## src/rtl/fetch_pc_gen.sv

```systemverilog
`default_nettype none
// ============================================================================
// Module      : fetch_pc_gen
// Description : Instruction-fetch program counter generator. Selects the next
//               fetch PC from redirects (mispredict fix, exception, exception
//               return, decode jump, return-address-stack pop), a branch
//               prediction, or sequential advance. An optional return-address
//               stack (RAS) is included when FETCH_PC_GEN_RAS_EN is defined.
// Ports       : clk_i, rst_i (async active-high)
//               bp_error_i / bp_fix_pc_i   - mispredict flush, corrected PC
//               exc_i                       - exception, jumps to EXC_PC
//               iret_i / iret_pc_i          - return from exception
//               jal_i / jal_pc_i            - decode jump and target
//               jal_link_i / link_pc_i      - jump is a call, address to push
//               ret_i                       - decode detected a return
//               bp_taken_i / bp_pred_pc_i   - predictor taken, target
//               pc_ready_i                  - icache accepts pc_o
//               pc_o, pc_valid_o            - fetch PC and its valid
//               next_pc_o                   - combinational next PC
//               ras_empty_o, ras_full_o     - RAS occupancy flags
// Config      : FETCH_PC_GEN_RAS_EN - build the return-address stack
// Revision    : 1.0 - initial release
// ============================================================================
module fetch_pc_gen #(
    parameter int              XLEN      = 32,
    parameter logic [XLEN-1:0] RESET_PC  = 32'h1000,
    parameter logic [XLEN-1:0] EXC_PC    = 32'h2000,
    parameter int              RAS_DEPTH = 4
) (
    input  logic            clk_i,
    input  logic            rst_i,
    input  logic            bp_error_i,
    input  logic [XLEN-1:0] bp_fix_pc_i,
    input  logic            exc_i,
    input  logic            iret_i,
    input  logic [XLEN-1:0] iret_pc_i,
    input  logic            jal_i,
    input  logic [XLEN-1:0] jal_pc_i,
    input  logic            jal_link_i,
    input  logic [XLEN-1:0] link_pc_i,
    input  logic            ret_i,
    input  logic            bp_taken_i,
    input  logic [XLEN-1:0] bp_pred_pc_i,
    input  logic            pc_ready_i,
    output logic [XLEN-1:0] pc_o,
    output logic            pc_valid_o,
    output logic [XLEN-1:0] next_pc_o,
    output logic            ras_empty_o,
    output logic            ras_full_o
);

    typedef enum logic [1:0] {
        ST_BOOT   = 2'd0,
        ST_RUN    = 2'd1,
        ST_BUBBLE = 2'd2
    } state_t;

    state_t          state_q, state_d;
    logic [XLEN-1:0] pc_q, pc_d;

    logic            w_ret_hit;    // ret_i with something to return to
    logic [XLEN-1:0] w_ras_top;
    logic            w_redirect;
    logic            w_hi_redirect; // sources that outrank jal/ret

    assign w_hi_redirect = bp_error_i | exc_i | iret_i;
    assign w_redirect    = w_hi_redirect | jal_i | w_ret_hit;

`ifdef FETCH_PC_GEN_RAS_EN
    localparam int PTR_W = (RAS_DEPTH > 1) ? $clog2(RAS_DEPTH) : 1;
    localparam int CNT_W = $clog2(RAS_DEPTH + 1);

    logic [XLEN-1:0]  ras_mem_q [RAS_DEPTH];
    logic [PTR_W-1:0] ras_ptr_q;  // next slot to write; top is ptr-1
    logic [CNT_W-1:0] ras_cnt_q;
    logic [PTR_W-1:0] w_ptr_dec;
    logic             w_push;
    logic             w_pop;

    assign w_ptr_dec   = ras_ptr_q - PTR_W'(1);
    assign w_ras_top   = ras_mem_q[w_ptr_dec];
    assign ras_empty_o = (ras_cnt_q == '0);
    assign ras_full_o  = (ras_cnt_q == CNT_W'(RAS_DEPTH));
    assign w_ret_hit   = ret_i & ~ras_empty_o;
    assign w_push      = jal_i & jal_link_i & ~w_hi_redirect;
    assign w_pop       = w_ret_hit & ~w_hi_redirect & ~jal_i;

    // Storage needs no reset: a zero count makes stale entries unreachable.
    always_ff @(posedge clk_i) begin
        if (w_push) begin
            ras_mem_q[ras_ptr_q] <= link_pc_i;
        end
    end

    // Pushing while full overwrites the oldest entry because the write
    // pointer simply wraps onto it; the count saturates.
    always_ff @(posedge clk_i or posedge rst_i) begin
        if (rst_i) begin
            ras_ptr_q <= '0;
            ras_cnt_q <= '0;
        end else if (w_push) begin
            ras_ptr_q <= ras_ptr_q + PTR_W'(1);
            if (!ras_full_o) begin
                ras_cnt_q <= ras_cnt_q + CNT_W'(1);
            end
        end else if (w_pop) begin
            ras_ptr_q <= w_ptr_dec;
            ras_cnt_q <= ras_cnt_q - CNT_W'(1);
        end
    end
`else
    logic w_unused_ras;

    assign w_unused_ras = ^{ret_i, jal_link_i, link_pc_i};
    assign w_ret_hit    = 1'b0;
    assign w_ras_top    = '0;
    assign ras_empty_o  = 1'b1;
    assign ras_full_o   = 1'b0;
`endif

    // Next PC: redirects win regardless of the handshake; prediction and
    // sequential advance only happen once the current PC is accepted.
    always_comb begin
        pc_d = pc_q;
        if (bp_error_i) begin
            pc_d = bp_fix_pc_i;
        end else if (exc_i) begin
            pc_d = EXC_PC;
        end else if (iret_i) begin
            pc_d = iret_pc_i;
        end else if (jal_i) begin
            pc_d = jal_pc_i;
        end else if (w_ret_hit) begin
            pc_d = w_ras_top;
        end else if (pc_valid_o && pc_ready_i) begin
            pc_d = bp_taken_i ? bp_pred_pc_i : (pc_q + XLEN'(4));
        end
    end

    always_comb begin
        state_d = state_q;
        case (state_q)
            ST_BOOT:   state_d = w_redirect ? ST_BUBBLE : ST_RUN;
            ST_RUN:    state_d = w_redirect ? ST_BUBBLE : ST_RUN;
            ST_BUBBLE: state_d = w_redirect ? ST_BUBBLE : ST_RUN;
            default:   state_d = ST_BOOT;
        endcase
    end

    always_ff @(posedge clk_i or posedge rst_i) begin
        if (rst_i) begin
            state_q <= ST_BOOT;
            pc_q    <= RESET_PC;
        end else begin
            state_q <= state_d;
            pc_q    <= pc_d;
        end
    end

    assign pc_o       = pc_q;
    assign pc_valid_o = (state_q == ST_RUN);
    assign next_pc_o  = pc_d;

endmodule
`default_nettype wire

```

## config.mk

```make
export PLATFORM = ihp-sg13g2
export DESIGN_NAME = fetch_pc_gen
export DESIGN_NICKNAME = d
export VERILOG_FILES = /design/src/rtl/fetch_pc_gen.sv
export SDC_FILE = /design/constraint.sdc
export NUM_CORES = 1
export LEC_CHECK = 0
export ABC_AREA = 0
export BUFFER_PORTS_ARGS = -buffer_cell sg13g2_buf_2
export CAP_MARGIN = 25
export CELL_PAD_IN_SITES_DETAIL_PLACEMENT = 1
export CELL_PAD_IN_SITES_GLOBAL_PLACEMENT = 1
export CORE_AREA = 20 20 151 154
export CTS_BUF_LIST = sg13g2_buf_16
export DETAILED_ROUTE_END_ITERATION = 10
export DIE_AREA = 0 0 171 174
export PLACE_DENSITY = 0.89
export SETUP_SLACK_MARGIN = 0.15
export SLEW_MARGIN = 30
export SYNTH_ARGS = -nofsm -noshare
export SYNTH_HDL_FRONTEND = slang
export SYNTH_SLANG_ARGS = --single-unit
```

## constraint.sdc

```tcl
create_clock -name clk_i -period 2.8 [get_ports clk_i]
set_input_delay 0.56 -clock clk_i [delete_from_list [all_inputs] [get_ports clk_i]]
set_output_delay 0.56 -clock clk_i [all_outputs]
set_load 0.02 [all_outputs]
```

# [Word level (Yosys, flattened, before mapping)]
# Cells that the tools add are included.
[totals] regBits=34 elab_cells=19 output_inout_bits=67 input_bits=170
[classes] n_mux=8 reduce_logical=3 bitwise_logic=3 eq_ne=2 add_sub_neg=1
[ops] operator="two-way mux 32 bit" n=6
[ops] operator="adder 32 x 3 -> 32 bit (second input constant)" n=1
[ops] operator="two-way mux 2 bit" n=2
[ops] operator="OR 1 bit" n=3
[ops] operator="OR reduction 3 bit" n=1
[ops] operator="== test 2 x 1 -> 1 bit (second input constant)" n=1
[ops] operator="== test 2 bit (second input constant)" n=1
[ops] operator="logical NOT 2 bit" n=1
[ops] operator="logical AND 1 bit" n=1

# [Depth between registers and ports, before layout]
# Gate-level depths: netlist (run 1).
[logic_depth] ltp_word=7 ltp_mapped=9 ltp_nobuf=6

# [Least setup slack after synthesis (run 1)]
# OpenSTA, ideal clock, no wires.
[synth_timing] path_kind="input port to output port" from="input port bp_taken_i" to="output port next_pc_o[19]" stages=7 t_required_ps=2240 setup_slack_ps=805 path_buffers=3 t_arrival_ps=1435 path_cell_list="buf_1 -> buf_1 -> buf_1 -> nor2_1 -> a22oi_1 -> nand3b_1 -> nand4_1"
[synth_via] elab_chain_cells=6
[synth_rtl] item="from (decl)" line_no="42" source="input logic bp_taken_i,"
[synth_rtl] item="two-way mux 32 bit" line_no="136" source="pc_d = bp_taken_i ? bp_pred_pc_i : (pc_q + XLEN'(4));"
[synth_rtl] item="two-way mux 32 bit" line_no="135" source="end else if (pc_valid_o && pc_ready_i) begin"
[synth_rtl] item="two-way mux 32 bit" line_no="131" source="end else if (jal_i) begin"
[synth_rtl] item="two-way mux 32 bit" line_no="129" source="end else if (iret_i) begin"
[synth_rtl] item="two-way mux 32 bit" line_no="127" source="end else if (exc_i) begin"
[synth_rtl] item="two-way mux 32 bit" line_no="125" source="if (bp_error_i) begin"
[synth_rtl] item="to (decl)" line_no="47" source="output logic [XLEN-1:0] next_pc_o,"
# No other way between the ends.

# [Final worst setup path (run 1)]
[layout_timing] from="register pc_q[14], in the netlist pc_o[14]" to="output port next_pc_o[31]"
[layout_via] elab_chain_cells=7
[layout_rtl] item="from (decl)" line_no="59" source="logic [XLEN-1:0] pc_q, pc_d;"
[layout_rtl] item="from (signal assigned)" line_no="156" source="pc_q <= pc_d;"
[layout_rtl] item="adder 32 x 3 -> 32 bit" line_no="136"
[layout_rtl] item="two-way mux 32 bit" line_no="136"
[layout_rtl] item="two-way mux 32 bit" line_no="135"
[layout_rtl] item="two-way mux 32 bit" line_no="131"
[layout_rtl] item="two-way mux 32 bit" line_no="129"
[layout_rtl] item="two-way mux 32 bit" line_no="127"
[layout_rtl] item="two-way mux 32 bit" line_no="125"
# No other way between the ends.

==> impl.org, run 1 <==
** Drt
- The first detailed-routing pass ran for 4 iterations.
- Number of DRC markers in iteration 0 :: about 240
- Drt total wl :: 23700 um
- Dividing the detail-routed wire length by the instance count gives around 35 um.
- Number of vias in the routed layout :: about 4300
- Post-route DRC :: 0
- Remaining antenna violation count after routing :: 0
- In the routed layout, each cell is associated on average with a via count of ~6.3.

** Yosys
- The number of nets handed over by synthesis was 620.
- Flip-flop and latch count after synthesis :: 34
- Syn avg cell area :: between 10 and 15 um2
- Cell area after synthesis :: approximately 5600 um2
- After technology mapping, the gate count stands at 450.
- Post-synthesis cell type with the largest combined area :: dfrbpq_1
- Leading register cell type out of synthesis :: dfrbpq_1
- Yosys cell types :: 33
- For this run, the number of Yosys warnings is 1.
- Sequential-to-total area share from yosys stat :: between 20% and 30%
- Largest cells by area after synthesis :: dfrbpq_1, o21ai_1, a21oi_1
- The share of synthesized area in the top cell type comes to roughly 30%.

** Placed design
- In this run the tool buffered the top-level ports with 200 buffer cells.
- Detailed placement ended at an HPWL of roughly 20000 um.
- The congestion estimate from routability-driven global placement came to just over 0.6.

** Die
- The die is between 150 and 200 um tall.
- Number of rows in the core area :: 34
- The floorplan step set the die width to roughly 170 um.
- In this run the count of I/O pins placed on the die edge is between 200 and 250.
- Floorplan Core Area :: approximately 17000 um2
- The flow inserted 0 tap cells.
- Overall die area :: approximately 30000 um2
- For this configuration, the core starts out at a cell density of about a third.

** Power
- Worst vdd ir :: about 3.7 mV
- Per report_power, the combinational group accounts for 19.6% of the total.
- Standby leakage power :: 519 nW
- Flop pwr share :: 42.2%
- Part of the power in the clock network :: about two fifths
- Cell internal power was estimated by the tool at ~0.0013 W.
- In this run switching power makes up about a quarter of total power.
- Psw :: about 0.00041 W
- Cell Pwr Density :: approximately 220 nW/um2

** Final layout
- Diodes inserted :: 0
- Cells fill 47.2% of the core in the end.
- The area growth from synthesis to layout is 42.2%.
- After the last flow step, the layout net total stands at 845.
- Fraction of layout cells with a size suffix above 1 :: between 30% and 40%

** Job
- Number of maximum-capacitance constraint violations :: 0

** Setup path
- The number of cells on the worst reg-to-reg path is 6.
- For the worst setup path, the data arrival time is 1880 ps.
- Maximum net fanout on the critical path :: 7
- Crit. End Element :: primary output
- Required arrival time at the worst endpoint :: 2240 ps
- CP Launch Type :: register
- The worst setup path is of the register to primary output kind.

** Timing
- The max-slew violation count was 0.
- Final Skew :: about 2.8 ps
- The number of failing hold endpoints at the final stage came to 0.
- Accumulated negative setup slack :: 0 ps
- The number of max-fanout violations in the final report was 0.
- At the pin with the least slew margin, the transition time is about 400 ps.
- Based on the critical path, the design can be clocked at up to 0.409 GHz.
- Unrepaired setup endpoints after global routing :: false
- Rel. slew slack :: a little over four fifths
- Setup violations remaining at the end of the flow were counted as 0.
- Ratio of final minimum period to clock period :: 87.3%
- Post-layout min period :: about 2400 ps

** Clocking
- The number of gates resized after CTS was 0.
- Clock-pin slew was measured on the worst setup and hold paths at roughly 20 ps.
- Total of hold buffers inserted after clock tree synthesis :: 0
- CTS tree :: built
- At the later pin of the worst-skew pair, clock insertion delay measures ~160 ps.
- CTS saw 34 sinks.
- Bufs on Longest Clock Path :: 2
- Number of buffers added by the clock tree synthesis step :: 9
- In this run the number of H-tree levels came out at 3.
- The tree is rooted in a buf_16.
- In this run the post-CTS setup repair buffer count came out at 0.

** Hold path
- The min-delay analysis places its worst path in the category register to register.
- Number of stages on the worst hold path :: 1

** GRT
- GR Overflow Total :: 0
- Entering global routing, the biggest net connects 9 pins.
- For this run, the total global-route usage over all layers was measured as roughly a tenth.
- Global-route wire length before repair :: 34100 um
- The via count of the first global-routing pass is about 4500.
- The number of antenna violations at the first check in global routing was 0.

** Outcome
- Outcome :: completed
[flip-flops by register name (all words and copies together), names as in the netlist]
register	cells
pc_o	32
state_q	2
[cell families after synthesis]
group / Yosys count / synth area share, %
AO/OA/AOI/OAI: 144 / 26.8
XOR/XNOR: 6 / 1.57
buffers and inverters: 62 / 7.57
flip-flops: 34 / 29.9
multiplexers: 7 / 2.32
other: 2 / 0.261
AND/OR/NAND/NOR: 195 / 31.6
[area by class of cell]
type | count | area, um2
Fill cell | 1338 | 8870
Multi-Input combinational cell | 352 | 3460
Timing Repair Buffer | 252 | 2200
Sequential cell | 34 | 1670
Clock buffer | 9 | 408
Inverter | 24 | 131
Clock inverter | 6 | 32.7
Tie cell | 2 | 14.5
[synthesized netlist by cell type, types with 10 or more instances]
| cell type | number |
|---|---|
| a221oi_1 | 21 |
| inv_1 | 24 |
| nor2_1 | 37 |
| nand2b_1 | 10 |
| dfrbpq_1 | 34 |
| nor2b_1 | 11 |
| nand4_1 | 11 |
| buf_1 | 33 |
| nand2_1 | 44 |
| and2_1 | 14 |
| o21ai_1 | 52 |
| nand3_1 | 30 |
| a22oi_1 | 26 |
| a21oi_1 | 39 |
[routing by layer]
metal | routed length, um | GRT usage (%)
Metal5 | 0 | 0
Metal4 | 961 | 0.600
Metal3 | 10700 | 16.9
Metal2 | 12000 | 25.5
[power groups by stage]
stage               Sequential [W]  Combinational [W]  Clock (W)
finish                    0.000728           0.000338   0.000660
global route              0.000731           0.000366   0.000684
CTS                       0.000727           0.000338   0.000665
detailed placement        0.000731           0.000336          0
global placement          0.000728           0.000324          0
floorplan                 0.000743           0.000142          0
[path summary, 6_finish.rpt]
check,to,from,slack (ps)
worst max-delay path,next_pc_o[31],pc_o[14],360
worst min-delay path,state_q[0],state_q[0],320
worst max register to register,pc_o[31],pc_o[14],1070
worst min register to register,state_q[0],state_q[0],320
max in group asynchronous,pc_o[7],rst_i,1550
min in group asynchronous,pc_o[23],rst_i,660
[cells in the final DEF (no fill, tap or decap), drive strengths merged]
| cell type | netlist | final |
|---|---|---|
| xor2 | 3 | 3 |
| a21oi | 39 | 39 |
| buf | 38 | 261 |
| nand2b | 10 | 10 |
| tiehi | 1 | 1 |
| inv | 24 | 30 |
| nand3 | 30 | 30 |
| o21ai | 52 | 52 |
| nor4 | 5 | 5 |
| nand3b | 7 | 7 |
| nor2b | 11 | 11 |
| a21o | 6 | 6 |
| and2 | 14 | 14 |
| dfrbpq | 34 | 34 |
| nor3 | 10 | 10 |
| and3 | 5 | 5 |
| mux2 | 7 | 7 |
| nand4 | 11 | 11 |
| a22oi | 26 | 26 |
| or4 | 4 | 4 |
| tielo | 1 | 1 |
| nand2 | 44 | 44 |
| or3 | 1 | 1 |
| a221oi | 21 | 21 |
| nor2 | 38 | 38 |
| or2 | 5 | 5 |
| xnor2 | 3 | 3 |
[critical path, stage by stage, from the launching register on]
cell      delay, ps
dfrbpq_1        250
nand3_1         240
nor4_2          310
nand4_1         370
nor3_2          180
xnor2_1          90
o21ai_1         140
buf_2           140
[through the flow]
stage	power [W]	instance area (um2)	setup slack, ps	hold slack [ps]	cells
detailed placement	0.00107	7470	394	314	664
floorplan	0.000885	5560	805	271	450
finish	0.00173	7910	356	316	679
CTS	0.00173	7910	379	319	679
global route	0.00178	7910	241	348	679
global placement	0.00105	7470	472	286	664
(Power assumes the default switching activity.)
==> inputs of run 2 (changes only) <==
--- a/config.mk
+++ b/config.mk
@@ -6,15 +6,16 @@
 export NUM_CORES = 1
 export LEC_CHECK = 0
 export ABC_AREA = 0
-export BUFFER_PORTS_ARGS = -buffer_cell sg13g2_buf_2
 export CAP_MARGIN = 25
 export CELL_PAD_IN_SITES_DETAIL_PLACEMENT = 1
 export CELL_PAD_IN_SITES_GLOBAL_PLACEMENT = 1
-export CORE_AREA = 20 20 151 154
+export CORE_AREA = 20 20 148 151
 export CTS_BUF_LIST = sg13g2_buf_16
 export DETAILED_ROUTE_END_ITERATION = 10
-export DIE_AREA = 0 0 171 174
-export PLACE_DENSITY = 0.89
+export DIE_AREA = 0 0 168 171
+export DONT_BUFFER_PORTS = 1
+export GPL_TIMING_DRIVEN = 0
+export PLACE_DENSITY = 0.68
 export SETUP_SLACK_MARGIN = 0.15
 export SLEW_MARGIN = 30
 export SYNTH_ARGS = -nofsm -noshare
==> impl.org, run 2 (synthesized netlist as in run 1, its figures left out) <==
** Setup path
- The maximum single-stage delay on the critical path came to 330 ps (-40 ps).
- Maximum net fanout on the critical path :: 8 (+1)
- The buffers plus inverters on the worst setup path was 5 (+4).
- The data arrival time at the worst-slack endpoint came to 2020 ps (+140 ps).
- Worst path top cell family by delay :: buffers and inverters
- Critical Path Most Common Cell :: buf_1
- The required time of the critical path came to 2240 ps (about the same).
- CP Launch Type :: input port
- CP Cell Sequence :: buf_1 > buf_1 > buf_1 > buf_1 > buf_1 > nor2_1 > a22oi_1 > nand3b_1 > nand4_1
- The worst setup path is captured at a primary output.
- Type of the setup path with the least slack :: input port to primary output
- Cell type of the slowest stage on the worst timing path :: nand4_1

** Power
- Standby leakage power :: 579 nW (+12%)
- Power, Total :: 0.00165 W (-4.4%)
- The worst ir drop on vdd is 7.51 mV (+110%).
- Cell Pwr Density :: 262 nW/um2 (+20%)

** GRT
- The pin count of the biggest net entering global routing came to 9 (unchanged).
- Overall track demand over capacity in global routing :: 11.9% (+1.4 points)
- Vias in the first global route :: 3820 (-14%)
- The wire length of the first global-routing pass was 35000 um (+2.6%).
- The total congestion overflow after global routing came to 0 (unchanged).
- The number of antenna violations at the first check in global routing is 0 (unchanged).

** Die
- The initial cell density of the core came to 34.9% (+1.8 points).
- Number of well taps :: 0 (unchanged)
- The I/O pin count was 237 (unchanged).
- The row count came to 33 (-2.9%).
- Floorplan Core Area :: 15900 um2 (-5.1%)
- Overall die area :: 28700 um2 (-3.4%)
- The die extent in x was 168 um (-1.8%).
- Die Y :: 171 um (-1.7%)

** Clocking
- Bufs on Longest Clock Path :: 2 (unchanged)
- CTS root buffer :: buf_16
- Count of buffers added by post-CTS timing repair for setup :: 0 (unchanged)
- Total of hold buffers inserted after clock tree synthesis :: 0 (unchanged)
- The clock transition time at the flip-flop clock pins of the worst setup and hold paths came to 20 ps (about the same).
- The number of H-tree levels came to 3 (unchanged).
- The clock latency of the later-clocked register in the worst-skew pair came to 160 ps (about the same).
- Number of clock sinks :: 34 (unchanged)
- CTS tree :: built
- The number of clock buffers inserted by TritonCTS came to 9 (unchanged).

** Timing
- Rel. slew slack :: 83.8% (-0.41 points)
- The highest clock rate came to 0.388 GHz (-5.2%).
- Number of endpoints with negative hold slack in the final report :: 0 (unchanged)
- Final Max Tran Viols :: 0 (unchanged)
- Setup repair after global routing could not meet its margin everywhere.
- Accumulated negative setup slack :: 0 ps (unchanged)
- Ratio of final minimum period to clock period :: 92.1% (+4.8 points)
- The worst hold margin came to 311 ps (-5.50 ps).
- The clock tree skew after final layout is 3.23 ps (+0.430 ps).
- Number of endpoints failing setup at the final stage :: 0 (unchanged)
- Post-layout min period :: 2580 ps (+135 ps)
- Pins over their fanout limit :: 0 (unchanged)
- Transition at the pin with the smallest max-transition slack :: 406 ps (+10.3 ps)

** Drt
- Number of DRC markers in iteration 0 :: 309 (+28%)
- The number of nets with antenna violations after routing was 0 (unchanged).
- The wire length per cell came to 51.6 um (+48%).
- Number of vias in the routed layout :: 3832 (-10%)
- DR vias/cell :: 7.65 (+22%)
- Post-route DRC :: 0 (unchanged)
- The length of the first detailed-routing pass in iterations was 4 (unchanged).
- Drt total wl :: 25900 um (+9.1%)

** Outcome
- Outcome :: completed

** Final layout
- Leaving out fill and tap cells, the most frequent cell in the layout is buf_1.
- Fraction of layout cells with a size suffix above 1 :: 5.59% (-26 points)
- The number of flip-flops under the largest register name came to 32 (unchanged).
- Commonest cells after routing, fill and taps aside :: buf_1, o21ai_1, nand2_1
- From synthesis to final layout, the design area changed by 13.0%.
- The count of antenna diodes in the layout is 0 (unchanged).
- Net total in the final layout :: 667 (-21%)
- Number of inserted filler cells in the final layout :: 1205 (-9.9%)

** Hold path
- The tightest min-delay check is of the register to register type.

** Placed design
- Post-detail-place hpwl :: 21600 um (+6.6%)
- The number of buffers inserted by port buffering is 0 (-100%).
- The final weighted congestion in routability-driven placement was 0.621 (+2.5%).

** Job
- Number of maximum-capacitance constraint violations :: 0 (unchanged)
==> run 2: changes by cell type in the layout (fill, tap and decap cells not counted) <==
cell	change
buf_2	-191
nand2_2	+1
nor2b_2	+1
buf_1	+13
nor2_2	+1
nand2_1	-1
nor2_1	-1
nor2b_1	-1
==> run 2: path summary, 6_finish.rpt <==
path	slack [ps]	startpoint	endpoint	cells past startpoint
hold / removal	310	state_q[0]	state_q[0]	1
max in group asynchronous	1650	rst_i	pc_o[20]	3
setup / recovery	220	bp_taken_i	next_pc_o[19]	9
setup reg to reg	780	state_q[0]	pc_o[16]	10
min in group asynchronous	790	rst_i	pc_o[7]	2
hold reg to reg	310	state_q[0]	state_q[0]	1
==> run 2: final cells by class <==
| cell class | count | area (um2) | area share [%] |
|---|---|---|---|
| Multi-Input combinational cell | 352 | 3470 | 55.3 |
| Tie cell | 2 | 14.5 | 0.231 |
| Clock inverter | 6 | 32.7 | 0.519 |
| Buffer | 38 | 290 | 4.62 |
| Inverter | 24 | 131 | 2.08 |
| Timing Repair Buffer | 36 | 270 | 4.30 |
| Clock buffer | 9 | 408 | 6.49 |
| Sequential cell | 34 | 1670 | 26.5 |
==> run 2: per-stage QoR <==
| stage | std cells | utilization, % | cell area (um2) | setup WS (ps) |
|---|---|---|---|---|
| finish | 501 | 39.5 | 6290 | 221 |
| floorplan | 450 | - | 5560 | 805 |
| global placement | 450 | 34.9 | 5560 | 279 |
| detailed placement | 486 | 36.6 | 5830 | 24.6 |
| CTS | 501 | 39.4 | 6280 | 125 |
| global route | 501 | 39.5 | 6290 | 97.1 |
==> run 2: timing repair <==
| action | 4_1_cts | 5_1_grt |
|---|---|---|
| setup endpoints to repair | 7 | 10 |
| endpoints found under the hold margin | 0 | 0 |
| pin swaps | 2 | 2 |
| cloned | 0 | 0 |
| resized for setup | 3 | 5 |
==> run 2: routing by layer <==
metal,vias to the layer above,global-route usage [%],part of all wire (%),wire [um]
Metal1,1749,-,-,-
Metal2,1899,27.6,45,11700
Metal3,177,20.5,49,12800
Metal4,7,0.323,4.7,1210
Metal5,-,0.208,0.67,172
==> run 2: report_power, final <==
group	total, W	internal, W	switching, W
clock	0.000676	0.000473	0.000202
combinational	0.000217	0.0000641	0.000153
sequential	0.000757	0.000696	0.0000612
total	0.00165	0.00123	0.000416
